==> src/rtl/p2_sprite_pkg.sv <==
// Shared definitions for the player-2 sprite reader: action codes, sprite
// geometry and the field layout of the sprite ROM address.
package p2_sprite_pkg;

    typedef enum logic [2:0] {
        ACT_STAY  = 3'd0,
        ACT_FWD   = 3'd1,
        ACT_BWD   = 3'd2,
        ACT_PUNCH = 3'd3,
        ACT_KICK  = 3'd4
    } action_e;

    typedef enum logic {
        ST_IDLE,
        ST_PLAY
    } anim_state_e;

    localparam int SPR_W   = 16;  // sprite is SPR_W x SPR_W pixels
    localparam int FRAMES  = 4;   // frames per animation
    localparam int ROW_LSB = 6;   // rom_addr[9:6] = bitmap row
    localparam int ACT_LSB = 3;   // rom_addr[5:3] = action
    localparam int FRM_LSB = 0;   // rom_addr[2:0] = frame

    // Requests 1..4 start a one-shot animation; 0 and 5..7 do nothing.
    function automatic logic is_one_shot(input logic [2:0] req);
        return (req >= ACT_FWD) && (req <= ACT_KICK);
    endfunction

endpackage

==> src/rtl/p2_anim_seq.sv <==
// Animation sequencer: picks the action and frame shown by the sprite.
// Everything advances only on frame_tick, so the picture never changes
// mid-frame. IDLE loops the stay animation; PLAY runs one pass of the
// requested action and then pulses anim_done.
module p2_anim_seq
    import p2_sprite_pkg::*;
#(
    parameter int FRAME_DIV = 6
) (
    input  logic       clk,
    input  logic       rst_n,
    input  logic       frame_tick,
    input  logic [2:0] action_req,
    output logic [2:0] action,
    output logic [2:0] frame,
    output logic       anim_done
);

    localparam int               DIV_W      = 6;
    localparam logic [DIV_W-1:0] DIV_LAST   = DIV_W'(FRAME_DIV - 1);
    localparam logic [2:0]       FRAME_LAST = 3'(FRAMES - 1);

    anim_state_e      state;
    logic [DIV_W-1:0] div;

    // Tick divider, frame counter and IDLE/PLAY state, all registered.
    // NOTE: state uses non-blocking assignments so every register in this block
    // sees the pre-edge values of the others.
    always_ff @(posedge clk or negedge rst_n) begin
        if (!rst_n) begin
            state     <= ST_IDLE;
            action    <= ACT_STAY;
            frame     <= 3'd0;
            div       <= '0;
            anim_done <= 1'b0;
        end else begin
            anim_done <= 1'b0;
            if (frame_tick) begin
                case (state)
                    ST_IDLE: begin
                        if (is_one_shot(action_req)) begin
                            action <= action_req;
                            frame  <= 3'd0;
                            div    <= '0;
                            state  <= ST_PLAY;
                        end else if (div == DIV_LAST) begin
                            div   <= '0;
                            frame <= (frame == FRAME_LAST) ? 3'd0 : frame + 3'd1;
                        end else begin
                            div <= div + 1'b1;
                        end
                    end
                    ST_PLAY: begin
                        if (div == DIV_LAST) begin
                            div <= '0;
                            if (frame == FRAME_LAST) begin
                                action    <= ACT_STAY;
                                frame     <= 3'd0;
                                anim_done <= 1'b1;
                                state     <= ST_IDLE;
                            end else begin
                                frame <= frame + 3'd1;
                            end
                        end else begin
                            div <= div + 1'b1;
                        end
                    end
                    default: state <= ST_IDLE;
                endcase
            end
        end
    end

endmodule

==> src/rtl/p2_sprite_render.sv <==
// Player-2 sprite renderer: turns the scan position into a sprite ROM
// address, absorbs the ROMs' one-cycle address register and produces the
// per-pixel colour two clocks after the scan position is presented.
module p2_sprite_render
    import p2_sprite_pkg::*;
#(
    parameter int SCALE_LOG2 = 2,
    parameter int FRAME_DIV  = 6,
    parameter int COORD_W    = 10
) (
    input  logic               clk,
    input  logic               rst_n,
    input  logic [COORD_W-1:0] pix_x,
    input  logic [COORD_W-1:0] pix_y,
    input  logic               video_on,
    input  logic               frame_tick,
    input  logic [COORD_W-1:0] pos_x,
    input  logic [COORD_W-1:0] pos_y,
    input  logic [2:0]         action_req,
    input  logic               face_left,
    output logic [9:0]         rom_addr,
    input  logic [15:0]        rom_r,
    input  logic [15:0]        rom_g,
    input  logic [15:0]        rom_b,
    output logic               pix_on,
    output logic [2:0]         pix_rgb,
    output logic               anim_done
);

    localparam logic [COORD_W:0] BOX_SZ = (COORD_W + 1)'(SPR_W << SCALE_LOG2);

    logic [2:0]       action;
    logic [2:0]       frame;
    logic [COORD_W:0] dx;
    logic [COORD_W:0] dy;
    logic             in_box;
    logic [3:0]       row;
    logic [3:0]       col;
    logic             in_box_d;
    logic [3:0]       idx_d;
    logic             r;
    logic             g;
    logic             b;
    logic             lit;

    p2_anim_seq #(
        .FRAME_DIV (FRAME_DIV)
    ) u_anim_seq (
        .clk        (clk),
        .rst_n      (rst_n),
        .frame_tick (frame_tick),
        .action_req (action_req),
        .action     (action),
        .frame      (frame),
        .anim_done  (anim_done)
    );

    // One extra bit makes a scan position left of / above the sprite show up
    // as a set MSB instead of wrapping into the box.
    assign dx = {1'b0, pix_x} - {1'b0, pos_x};
    assign dy = {1'b0, pix_y} - {1'b0, pos_y};

    assign in_box = video_on & ~dx[COORD_W] & ~dy[COORD_W]
                  & (dx < BOX_SZ) & (dy < BOX_SZ);
    assign row    = dy[SCALE_LOG2 +: 4];
    assign col    = dx[SCALE_LOG2 +: 4];

    // ROM address: row forced to 0 outside the box to keep the lookup quiet.
    // NOTE: every output of this block gets a default first, so no latch can form.
    always_comb begin
        rom_addr                = '0;
        rom_addr[ROW_LSB +: 4]  = in_box ? row : 4'd0;
        rom_addr[ACT_LSB +: 3]  = action;
        rom_addr[FRM_LSB +: 3]  = frame;
    end

    // Stage 1: hold the box flag and bit index while the ROMs fetch the row.
    always_ff @(posedge clk or negedge rst_n) begin
        if (!rst_n) begin
            in_box_d <= 1'b0;
            idx_d    <= 4'd0;
        end else begin
            in_box_d <= in_box;
            idx_d    <= face_left ? col : 4'(SPR_W - 1) - col;
        end
    end

    // Plane bits are active-low: a 0 in the bitmap lights that channel.
    always_comb begin
        r   = ~rom_r[idx_d];
        g   = ~rom_g[idx_d];
        b   = ~rom_b[idx_d];
        lit = in_box_d & (r | g | b);
    end

    // Stage 2: register the final pixel for the video mixer.
    always_ff @(posedge clk or negedge rst_n) begin
        if (!rst_n) begin
            pix_on  <= 1'b0;
            pix_rgb <= 3'b000;
        end else begin
            pix_on  <= lit;
            pix_rgb <= lit ? {r, g, b} : 3'b000;
        end
    end

endmodule

==> config.mk <==
export PLATFORM = ihp-sg13g2
export DESIGN_NAME = p2_sprite_render
export DESIGN_NICKNAME = d
export VERILOG_FILES = /design/src/rtl/p2_sprite_pkg.sv /design/src/rtl/p2_anim_seq.sv /design/src/rtl/p2_sprite_render.sv
export SDC_FILE = /design/constraint.sdc
export NUM_CORES = 1
export LEC_CHECK = 0
export BUFFER_PORTS_ARGS = -buffer_cell sg13g2_buf_2
export CAP_MARGIN = 20
export CORE_MARGIN = 25
export CORE_UTILIZATION = 46
export DETAILED_ROUTE_END_ITERATION = 7
export MAX_ROUTING_LAYER = Metal4
export PLACE_DENSITY = 0.8
export SETUP_SLACK_MARGIN = 0.5
export SYNTH_ARGS = -nofsm -noshare
export SYNTH_HDL_FRONTEND = slang
export SYNTH_HIERARCHICAL = 1
export SYNTH_SLANG_ARGS = --single-unit
==> constraint.sdc <==
create_clock -name clk -period 1.96 [get_ports clk]
set_input_delay 0.392 -clock clk [delete_from_list [all_inputs] [get_ports clk]]
set_output_delay 0.392 -clock clk [all_outputs]
set_load 0.1 [all_outputs]
==> results of run 1 <==
-- placed cells by master (no fill, tap or decap), types with 3 or more instances in the layout --
master    synthesis  routed
nor4_2            2       6
buf_8             0       4
buf_4             1       7
nand4_1           3       3
o21ai_1          28      28
nor3_1           11      10
or3_1             3       3
nand3b_1          4       4
a22oi_1           3       3
mux4_1           15      15
nand2b_1         18      18
a221oi_1          8       8
a21o_1            7       7
a21oi_1          15      15
dfrbpq_1         23      22
nor2_1           25      25
buf_2             1     105
xnor2_1          21      21
nor2b_1          17      17
nand2_1           9       9
inv_1            18      19
buf_16            0       5
and3_1            3       3
xor2_1            8       8
nand3_1           5       5
buf_1             4      75
and2_1            5       5
-- state kept, by name, indices dropped and copies added, names as in the netlist --
signal,cells
u_anim_seq/frame,3
pix_rgb,3
pix_on,1
idx_d,4
u_anim_seq/state,1
in_box_d,1
u_anim_seq/div,6
u_anim_seq/anim_done,1
u_anim_seq/action,3
-- final cells by class --
| cell class | count | area, um2 | share of cell area (%) |
|---|---|---|---|
| clock buffers | 5 | 72.6 | 1.21 |
| clock inverters | 1 | 5.44 | 0.0910 |
| inverters | 20 | 120 | 2.00 |
| multi-input cells | 225 | 2810 | 47.0 |
| flip-flops and latches | 23 | 1130 | 18.9 |
| repair buffers | 191 | 1850 | 30.9 |
-- cell usage after synthesis (7+ instances only) --
library cell | n | area [um2]
a21o_1 | 7 | 88.9
a21oi_1 | 15 | 136
a221oi_1 | 8 | 116
dfrbpq_1 | 23 | 1130
inv_1 | 18 | 98.0
mux4_1 | 15 | 572
nand2_1 | 9 | 65.3
nand2b_1 | 18 | 163
nor2_1 | 25 | 181
nor2b_1 | 17 | 154
nor3_1 | 11 | 99.8
o21ai_1 | 28 | 254
xnor2_1 | 21 | 305
xor2_1 | 8 | 116
-- worst paths after layout --
check	from	end	slack [ns]	cells after the start
max	pix_x[3]	rom_addr[9]	-0.36	13
min	u_anim_seq/frame[2]$_DFFE_PN0P_	u_anim_seq/frame[2]$_DFFE_PN0P_	0.29	2
max reg2reg	idx_d[2]$_DFF_PN0_	pix_on$_DFF_PN0_	0.67	5
min reg2reg	u_anim_seq/frame[2]$_DFFE_PN0P_	u_anim_seq/frame[2]$_DFFE_PN0P_	0.29	2
max in group asynchronous	rst_n	u_anim_seq/anim_done$_DFF_PN0_	1.30	2
min in group asynchronous	rst_n	pix_on$_DFF_PN0_	0.39	1
-- stage by stage --
stage                     util, %  instances
after floorplan                 -        274
after global placement       68.3        455
after detailed placement     68.3        455
after CTS                    70.1        462
after global routing         70.8        465
final                        70.8        465
-- layer usage --
metal / routed length, um / vias to the layer above
Metal1: - / 1395
Metal2: 6030 / 1114
Metal3: 4740 / 52
Metal4: 310 / 0
Metal5: 0 / -
-- cell families (layout without fill, tap and decap cells) --
| group | Yosys count | count (layout) |
|---|---|---|
| compound gates | 62 | 62 |
| xor+xnor | 29 | 29 |
| buf+inv | 26 | 217 |
| flops | 23 | 23 |
| mux | 16 | 16 |
| simple gates | 118 | 118 |
-- worst reg2reg max path, stage delays in order, from the launching register on --
cell and delay (ns):
dfrbpq_2 0.29, buf_2 0.21, mux4_1 0.27, mux4_1 0.22, nor2b_1 0.09, or3_1 0.10
-- repair_timing --
action                     in CTS  in global routing
setup buffers                   1                  3
gates cloned                    0                  0
gates resized for setup         4                  5
setup endpoints to repair       5                  6
pin swaps                       1                  3
-- power by group --
part	internal [mW]	switching, mW
Combinational	0.392	0.348
Clock	0.0954	0.0946
Sequential	0.765	0.0830
Total	1.25	0.525
==> metrics.txt, run 1 <==
row count=24; vias in the first global route=2593; crit path capture type=primary output; overall power=1.78 mW; Distinct cells, synth=36; I/O pin count=111; Design Area, Final=5980 um2; number of buffers and inverters on the critical path=5; grt total ovfl=0; Tap Cells=0; Clock Sinks=23; CTS buffer count=5; Horiz. Die Dim=144 um; vias per cell=5.51; Worst Path Required=1.57 ns; Starting Density=48.0%; compound-gate portion of the synthesized area=15.8%; hold buffers post-CTS=0; Cell Pwr Density=297 nW/um2; hold slack=0.290 ns; Clock Latency Late Sink=0.19 ns; Final GP Congestion=0.725; largest family of logic cells by synthesized area=simple AND/OR/NAND/NOR gates; 1st-pass router iterations=4; worst hold path type=flip-flop to flip-flop; syn_area_per_cell=14.8 um2; dominant synthesized flop cell=dfrbpq_1; leak pwr=197 nW; CTS clk-pin slew, worst paths=0.04 ns; crit path cell chain=buf_16 > nor2b_2 > a221oi_1 > a221oi_1 > buf_2 > buf_1 > a21oi_2 > mux2_1 > nor4_2 > nand4_1 > buf_4 > nor4_2 > buf_16; failing checks=negative setup slack; setup slack at placement=-0.307 ns; Setup TNS=-1.39 ns; Die H=144 um; DIE AREA=20700 um2; nets=562; WL per Instance=23.8 um; post-DP HPWL=9.54 mm; Metal3 Usage GRT=10.5%; CP peak stage delay=0.19 ns; slowest stage cell, crit path=nor4_2; Post-Route WL=11.1 mm; sequential fraction of the synthesis area=27.8%; max-slew violations=0; DR DRC count=0; top cell family by delay on the critical path=buffers and inverters; min cycle time layout=2.32 ns; share of layout cells above drive strength 1=29.9%; global-route wire length before repair=16.2 mm; Metal4 Usage GRT=0.481%; final-report setup violation count=4; mux cell area share after synthesis=14.5%; Detail Route Antenna Nets=0; Worst setup SP type=primary input; Placed Area=5770 um2; Tot GR Track Use=9.64%; core area=8450 um2; TritonCTS clock tree=done; H-tree depth=2; Cells after Synth=274; via count=2561; crit path DAT=1.92 ns; Worst-Margin Slew=0.289 ns; yosys warns=4; Fillers=414; unrepaired setup endpoints after global routing=true; post-synthesis simple-gate area fraction=27.3%; fmax=0.432 GHz; CTS root buf=buf_4; WS Path Type=primary input to primary output; Mapped Nets=370; xor-xnor portion of the synthesized cell area=10.4%; # diodes=0; area delta synth->final=47.6%; status=complete, but fails checks; max_cap viols=0; Setup Skew=0.00271 ns; initial antenna violation count=0; largest net degree at the start of global routing=9; peak supply drop=2.85 mV; maximum fanout along the worst path=5; max_slew headroom=88.5%; pins over their fanout limit=0; iteration-0 DRC count of the detailed router=132; synthesized cell area=4050 um2; Final Hold Fails=0; Final WS setup=-0.356 ns; FF+latch count, synth=23; busiest grt layer=Metal2; crit share post-route=118%; clk buf depth=2; port bufs=110; Metal2 GRT Util=17.6%
Power figures use the tool's default switching activity.
==> run 2, diff against run 1 <==
--- a/config.mk
+++ b/config.mk
@@ -9,6 +9,7 @@
 export CAP_MARGIN = 20
 export CORE_MARGIN = 25
 export CORE_UTILIZATION = 46
+export CTS_BUF_LIST = sg13g2_buf_4 sg13g2_buf_8
 export DETAILED_ROUTE_END_ITERATION = 7
 export MAX_ROUTING_LAYER = Metal4
 export PLACE_DENSITY = 0.8
==> constraint.sdc (replaced) <==
create_clock -name clk -period 1.89 [get_ports clk]
set_input_delay 0.378 -clock clk [delete_from_list [all_inputs] [get_ports clk]]
set_output_delay 0.378 -clock clk [all_outputs]
set_load 0.1 [all_outputs]
==> run 2 against run 1 <==
Compared with the run above:
- global-route usage grew 0.45 points
- via count grew 3.0%
- critical path depth shrank 1
- setup slack lost 0.0027 ns
- first-iteration DRC count grew 57%
- utilization grew 0.064 points
- cell count grew 0.65%
- the run still ends with negative setup slack unresolved
- die area is the same
- flip-flop and latch count is the same
- largest cell class unchanged
- register-to-register slack lost 0.04 ns
==> metrics.txt, run 2 (synthesis gave the netlist of run 1 again) <==
min-delay src=in_box_d$_DFF_PN0_ (was u_anim_seq/frame[2]$_DFFE_PN0P_); setup slack at placement=-0.373 ns (was -0.307 ns); via count=2638 (was 2561); Starting Density=48.0% (unchanged); top flop regs=u_anim_seq/div: 6 flops, idx_d: 4 flops (unchanged); capture point of the worst reg-to-reg path=pix_on$_DFF_PN0_ (unchanged); fmax=0.445 GHz; max-slew violations=0 (unchanged); worst hold path type=flip-flop to flip-flop (unchanged); iteration-0 DRC count of the detailed router=207 (was 132); CTS buffer count=5 (unchanged); Post-Route WL=11.3 mm (was 11.1 mm); critical path startpoint=pix_x[3] (unchanged); Worst Path Required=1.51 ns (was 1.57 ns); crit share post-route=119%; DIE AREA=20700 um2 (unchanged); commonest non-fill, non-tap cell in the layout=buf_2 (unchanged); post-DP HPWL=9.99 mm (was 9.54 mm); CTS clk-pin slew, worst paths=0.04 ns (about the same); area delta synth->final=47.7% (was 47.6%); R2R cell count=5 (unchanged); # diodes=0 (unchanged); share of layout cells above drive strength 1=29.9% (about the same); nets=565 (was 562); crit path cell chain=buf_16 > nor2b_2 > a221oi_1 > a221oi_1 > buf_2 > o21ai_1 > a221oi_1 > nor4_2 > nand4_1 > buf_4 > nor4_2 > buf_16 (was buf_16 > nor2b_2 > a221oi_1 > a221oi_1 > buf_2 > buf_1 > a21oi_2 > mux2_1 > nor4_2 > nand4_1 > buf_4 > nor4_2 > buf_16); status=complete, but fails checks (unchanged); peak supply drop=2.58 mV (was 2.85 mV); commonest non-fill, non-tap cells in the layout=buf_2 (107), buf_1 (77), o21ai_1 (28) (was buf_2 (105), buf_1 (75), o21ai_1 (28)); Tot GR Track Use=10.1% (was 9.64%); Detail Route Antenna Nets=0 (unchanged); Die H=144 um (unchanged); vias per cell=5.64 (was 5.51); max_slew headroom=89.2% (was 88.5%); overall power=1.84 mW (was 1.78 mW); pins over their fanout limit=0 (unchanged); Tap Cells=0 (unchanged); Worst-Margin Slew=0.270 ns (was 0.289 ns); clk buf depth=2 (unchanged); I/O pin count=111 (unchanged); multi-input logic area=2810 um2 (unchanged); CP most frequent cell=a221oi_1; Final GP Congestion=0.721 (was 0.725); Clock Sinks=23 (unchanged); Placed Area=5800 um2 (was 5770 um2); core area=8450 um2 (unchanged); H-tree depth=2 (unchanged); vias in the first global route=2620 (was 2593); DR DRC count=0 (unchanged); initial antenna violation count=0 (unchanged); setup slack, reg-to-reg=0.63 ns (was 0.67 ns); CP peak stage delay=0.21 ns (was 0.19 ns); global-route wire length before repair=17.0 mm (was 16.2 mm); slowest stage cell, crit path=nor4_2 (unchanged); maximum fanout along the worst path=5 (unchanged); crit path capture type=primary output (unchanged); Worst setup SP type=primary input (unchanged); TritonCTS clock tree=done (unchanged); leak pwr=196 nW (was 197 nW); crit path DAT=1.87 ns (was 1.92 ns); failing checks=negative setup slack (unchanged); reg-to-reg startpoint=idx_d[2]$_DFF_PN0_ (unchanged); register area=1130 um2 (unchanged); Setup Skew=0.00127 ns (was 0.00271 ns); max_cap viols=0 (unchanged); Clock Latency Late Sink=0.18 ns (was 0.19 ns); Cell Pwr Density=308 nW/um2 (was 297 nW/um2); Fillers=416 (was 414); grt total ovfl=0 (unchanged); port bufs=110 (unchanged); unrepaired setup endpoints after global routing=true (unchanged); largest net degree at the start of global routing=9 (unchanged); Design Area, Final=5990 um2 (was 5980 um2); final-report setup violation count=4 (unchanged); Final WS setup=-0.358 ns (was -0.356 ns); row count=24 (unchanged); min cycle time layout=2.25 ns; WS Path Type=primary input to primary output (unchanged); 1st-pass router iterations=4 (unchanged); Top reg by flops=u_anim_seq/div (unchanged); CP endpoint=rom_addr[7] (was rom_addr[9]); Final Hold Fails=0 (unchanged); max reg flops=6 (unchanged); Horiz. Die Dim=144 um (unchanged); hold buffers post-CTS=0 (unchanged); WL per Instance=24.1 um (was 23.8 um); CTS root buf=buf_4 (unchanged)
[run 2: power by group]
group / internal (mW) / switching (mW) / total (mW)
registers: 0.794 / 0.0854 / 0.879
logic: 0.405 / 0.366 / 0.771
clock network: 0.0989 / 0.0950 / 0.194
[run 2: final cells by class]
class	instances	share of cell area [%]
clock buffers	5	1.21
clock inverters	1	0.0909
repair buffers	194	31.0
multi-input cells	225	46.9
inverters	20	1.94
flip-flops and latches	23	18.8
[run 2: layer usage]
layer / share of wire [%] / GRT usage [%] / routed length, um
Metal2: 54 / 19.4 / 6130
Metal4: 3.3 / 0 / 372
Metal3: 42 / 10.7 / 4770
Metal5: 0 / - / 0
[run 2: what timing repair did]
action / CTS / global route
setup buffers: 1 / 1
pin swaps: 1 / 2
cloned: 0 / 0
gates resized for setup: 4 / 4
endpoints found under the setup margin: 6 / 5
[run 2: per-stage QoR]
stage | TNS (ns) | util, % | std cells | hold WS, ns
final | -1.40 | 70.9 | 468 | 0.296
after global routing | -1.78 | 70.9 | 468 | 0.320
after CTS | -1.43 | 70.3 | 467 | 0.299
after detailed placement | -1.47 | 68.7 | 460 | 0.288
after global placement | -1.17 | 68.7 | 460 | 0.275
after floorplan | -2.57 | - | 274 | 0.269
[run 2: worst min path at each step]
stage / slack [ns] / to / cells past startpoint
floorplan: 0.27 / pix_rgb[0]$_DFF_PN0_ / 1
global placement: 0.28 / u_anim_seq/frame[2]$_DFFE_PN0P_ / 2
detailed placement: 0.29 / u_anim_seq/frame[2]$_DFFE_PN0P_ / 2
CTS: 0.30 / u_anim_seq/frame[2]$_DFFE_PN0P_ / 2
global route: 0.32 / u_anim_seq/frame[2]$_DFFE_PN0P_ / 2
finish: 0.30 / pix_rgb[0]$_DFF_PN0_ / 1
[run 2: worst max-delay path: cells and delay by family]
kind | cells | cell delay (ns)
AO/OA/AOI/OAI | 4 | 0.50
buffers and inverters | 4 | 0.45
AND/OR/NAND/NOR | 4 | 0.55
==> run 3, diff against run 2 <==
--- a/config.mk
+++ b/config.mk
@@ -13,6 +13,7 @@
 export DETAILED_ROUTE_END_ITERATION = 7
 export MAX_ROUTING_LAYER = Metal4
 export PLACE_DENSITY = 0.8
+export RECOVER_POWER = 25
 export SETUP_SLACK_MARGIN = 0.5
 export SYNTH_ARGS = -nofsm -noshare
 export SYNTH_HDL_FRONTEND = slang
==> run 3 against run 2 <==
Compared with the run above:
- flip-flop and latch count unchanged
- clock skew increased by 0.0016 ns
- sequential share of layout area barely moved
- the flow still finishes with violations (negative setup slack)
- non-clock buffer count unchanged
==> metrics.txt, run 3 (synthesis gave the netlist of run 1 again) <==
status=complete, but fails checks (unchanged); clock share of power=10.6% (was 10.5%); grt total ovfl=0 (unchanged); peak supply drop=2.58 mV (about the same); vias per cell=5.61 (was 5.64); Die H=144 um (unchanged); H-tree depth=2 (unchanged); setup slack, reg-to-reg=0.63 ns (about the same); final-report setup violation count=4 (unchanged); Internal=1.30 mW (about the same); DR DRC count=0 (unchanged); crit path DAT=1.87 ns (about the same); Worst-Margin Slew=0.270 ns (unchanged); TritonCTS clock tree=done (unchanged); WL per Instance=24.1 um (about the same); Final Util=70.9% (about the same); via count=2625 (was 2638); iteration-0 DRC count of the detailed router=186 (was 207); maximum fanout along the worst path=5 (unchanged); post-DP HPWL=9.99 mm (unchanged); fmax=0.445 GHz (about the same); Metal3 WL post-DR=4.78 mm (was 4.77 mm); min cycle time layout=2.25 ns (about the same); global-route wire length before repair=17.0 mm (unchanged); Clock Latency Late Sink=0.18 ns (about the same); I/O pin count=111 (unchanged); Final Hold Fails=0 (unchanged); Tap Cells=0 (unchanged); Psw=0.549 mW (was 0.546 mW); Post-Route WL=11.3 mm (about the same); number of buffers and inverters on the critical path=4 (unchanged); wl on Metal2=6.19 mm (was 6.13 mm); Setup Skew=0.00284 ns (was 0.00127 ns); area delta synth->final=47.7% (about the same); max-slew violations=0 (unchanged); Worst Path Required=1.51 ns (about the same); vias in the first global route=2620 (unchanged); Starting Density=48.0% (unchanged); Cell Pwr Density=309 nW/um2 (was 308 nW/um2); top cell family by delay on the critical path=simple AND/OR/NAND/NOR gates (unchanged); Worst Hold Path Cells=1 (unchanged); CP most frequent cell=a221oi_1 (unchanged); # diodes=0 (unchanged); 1st-pass router iterations=4 (unchanged); pins over their fanout limit=0 (unchanged); nets=565 (unchanged); top flop regs=u_anim_seq/div: 6 flops, idx_d: 4 flops (unchanged); R2R cell count=5 (unchanged); Sw Ratio=29.7% (was 29.6%); crit path capture type=primary output (unchanged); clk buf depth=2 (unchanged); slowest stage cell, crit path=nor4_2 (unchanged); capture point of the worst reg-to-reg path=pix_on$_DFF_PN0_ (unchanged); initial antenna violation count=0 (unchanged); DIE AREA=20700 um2 (unchanged); share of layout cells above drive strength 1=29.7% (was 29.9%); CP peak stage delay=0.21 ns (about the same); sequential power share=47.6% (was 47.7%); worst hold path type=flip-flop to flip-flop (unchanged); Final WS setup=-0.358 ns (about the same); hold buffers post-CTS=0 (unchanged); CTS root buf=buf_4 (unchanged); commonest non-fill, non-tap cell in the layout=buf_2 (unchanged); commonest non-fill, non-tap cells in the layout=buf_2 (106), buf_1 (78), o21ai_1 (28) (was buf_2 (107), buf_1 (77), o21ai_1 (28)); max_cap viols=0 (unchanged); core area=8450 um2 (unchanged); setup slack at placement=-0.373 ns (unchanged); largest net degree at the start of global routing=9 (unchanged); Horiz. Die Dim=144 um (unchanged); CTS buffer count=5 (unchanged); Top reg by flops=u_anim_seq/div (unchanged); reg-to-reg startpoint=idx_d[2]$_DFF_PN0_ (unchanged); Clock Sinks=23 (unchanged); crit path cell chain=buf_16 > nor2b_2 > a221oi_1 > a221oi_1 > buf_2 > o21ai_1 > a221oi_1 > nor4_2 > nand4_1 > buf_4 > nor4_2 > buf_16 (unchanged); Hold Crit Endpoint=pix_rgb[0]$_DFF_PN0_ (unchanged); failing checks=negative setup slack (unchanged); Detail Route Antenna Nets=0 (unchanged); row count=24 (unchanged); Logic pwr share=41.8% (about the same); WS Path Type=primary input to primary output (unchanged); Final GP Congestion=0.721 (unchanged); leak pwr=196 nW (about the same); max reg flops=6 (unchanged); Worst setup SP type=primary input (unchanged); port bufs=110 (unchanged); CTS clk-pin slew, worst paths=0.04 ns (about the same); crit share post-route=119% (about the same); max_slew headroom=89.2% (unchanged); Tot GR Track Use=10.1% (unchanged); unrepaired setup endpoints after global routing=true (unchanged); min-delay src=in_box_d$_DFF_PN0_ (unchanged); Metal4 WL post-DR=320 um (was 372 um)
==> run 3: worst reg2reg max path: stages, from the launching register on <==
cell	delay, ns
dfrbpq_2	0.28
buf_2	0.22
mux4_1	0.27
mux4_1	0.20
nor2b_1	0.08
or3_1	0.10
==> run 3: worst max-delay path by stage <==
| stage | start | to | slack, ns | cells past startpoint |
|---|---|---|---|---|
| 3_3_place_gp | pix_x[3] | rom_addr[9] | -0.29 | 12 |
| 6_report | pix_x[3] | rom_addr[7] | -0.36 | 12 |
| 4_1_cts | pix_x[3] | rom_addr[9] | -0.37 | 12 |
| 2_1_floorplan | pix_x[3] | rom_addr[6] | -0.64 | 9 |
| 3_5_place_dp | pix_x[3] | rom_addr[6] | -0.37 | 12 |
| 5_1_grt | pix_x[3] | rom_addr[7] | -0.46 | 12 |
==> run 3: repair_timing <==
item | 4_1_cts | 5_1_grt
resized for setup | 4 | 4
endpoints found under the setup margin | 6 | 5
pin swaps | 1 | 2
setup buffers | 1 | 1
==> run 3: final cells by class <==
type / instances / area [um2]
clock buffer: 5 / 72.6
clock inverter: 1 / 5.44
fill: 417 / 2460
inverter: 20 / 116
multi-input combinational: 225 / 2810
sequential: 23 / 1130
timing repair buffer: 194 / 1850
==> run 3: power by group through the flow <==
| stage | Sequential (mW) | Combinational [mW] | Clock, mW |
|---|---|---|---|
| final | 0.879 | 0.771 | 0.196 |
| after global placement | 0.880 | 0.735 | 0 |
| after detailed placement | 0.887 | 0.757 | 0 |
| after floorplan | 0.948 | 0.458 | 0 |
| after global routing | 0.891 | 0.836 | 0.216 |
| after CTS | 0.879 | 0.768 | 0.203 |
==> run 3: layer usage <==
layer | vias to the layer above | share of wire (%) | GRT usage [%]
Metal1 | 1404 | - | -
Metal2 | 1162 | 55 | 19.4
Metal3 | 59 | 42 | 10.7
Metal4 | 0 | 2.8 | 0
Metal5 | - | 0 | -
==> run 3: metrics by stage <==
step	hold WS (ns)	instances	area, um2	power, mW	TNS, ns
4_1_cts	0.299	467	5940	1.85	-1.43
5_1_grt	0.320	468	5990	1.94	-1.78
6_report	0.295	468	5990	1.85	-1.39
2_1_floorplan	0.269	274	4100	1.41	-2.57
3_3_place_gp	0.275	460	5800	1.61	-1.17
3_5_place_dp	0.288	460	5800	1.64	-1.47
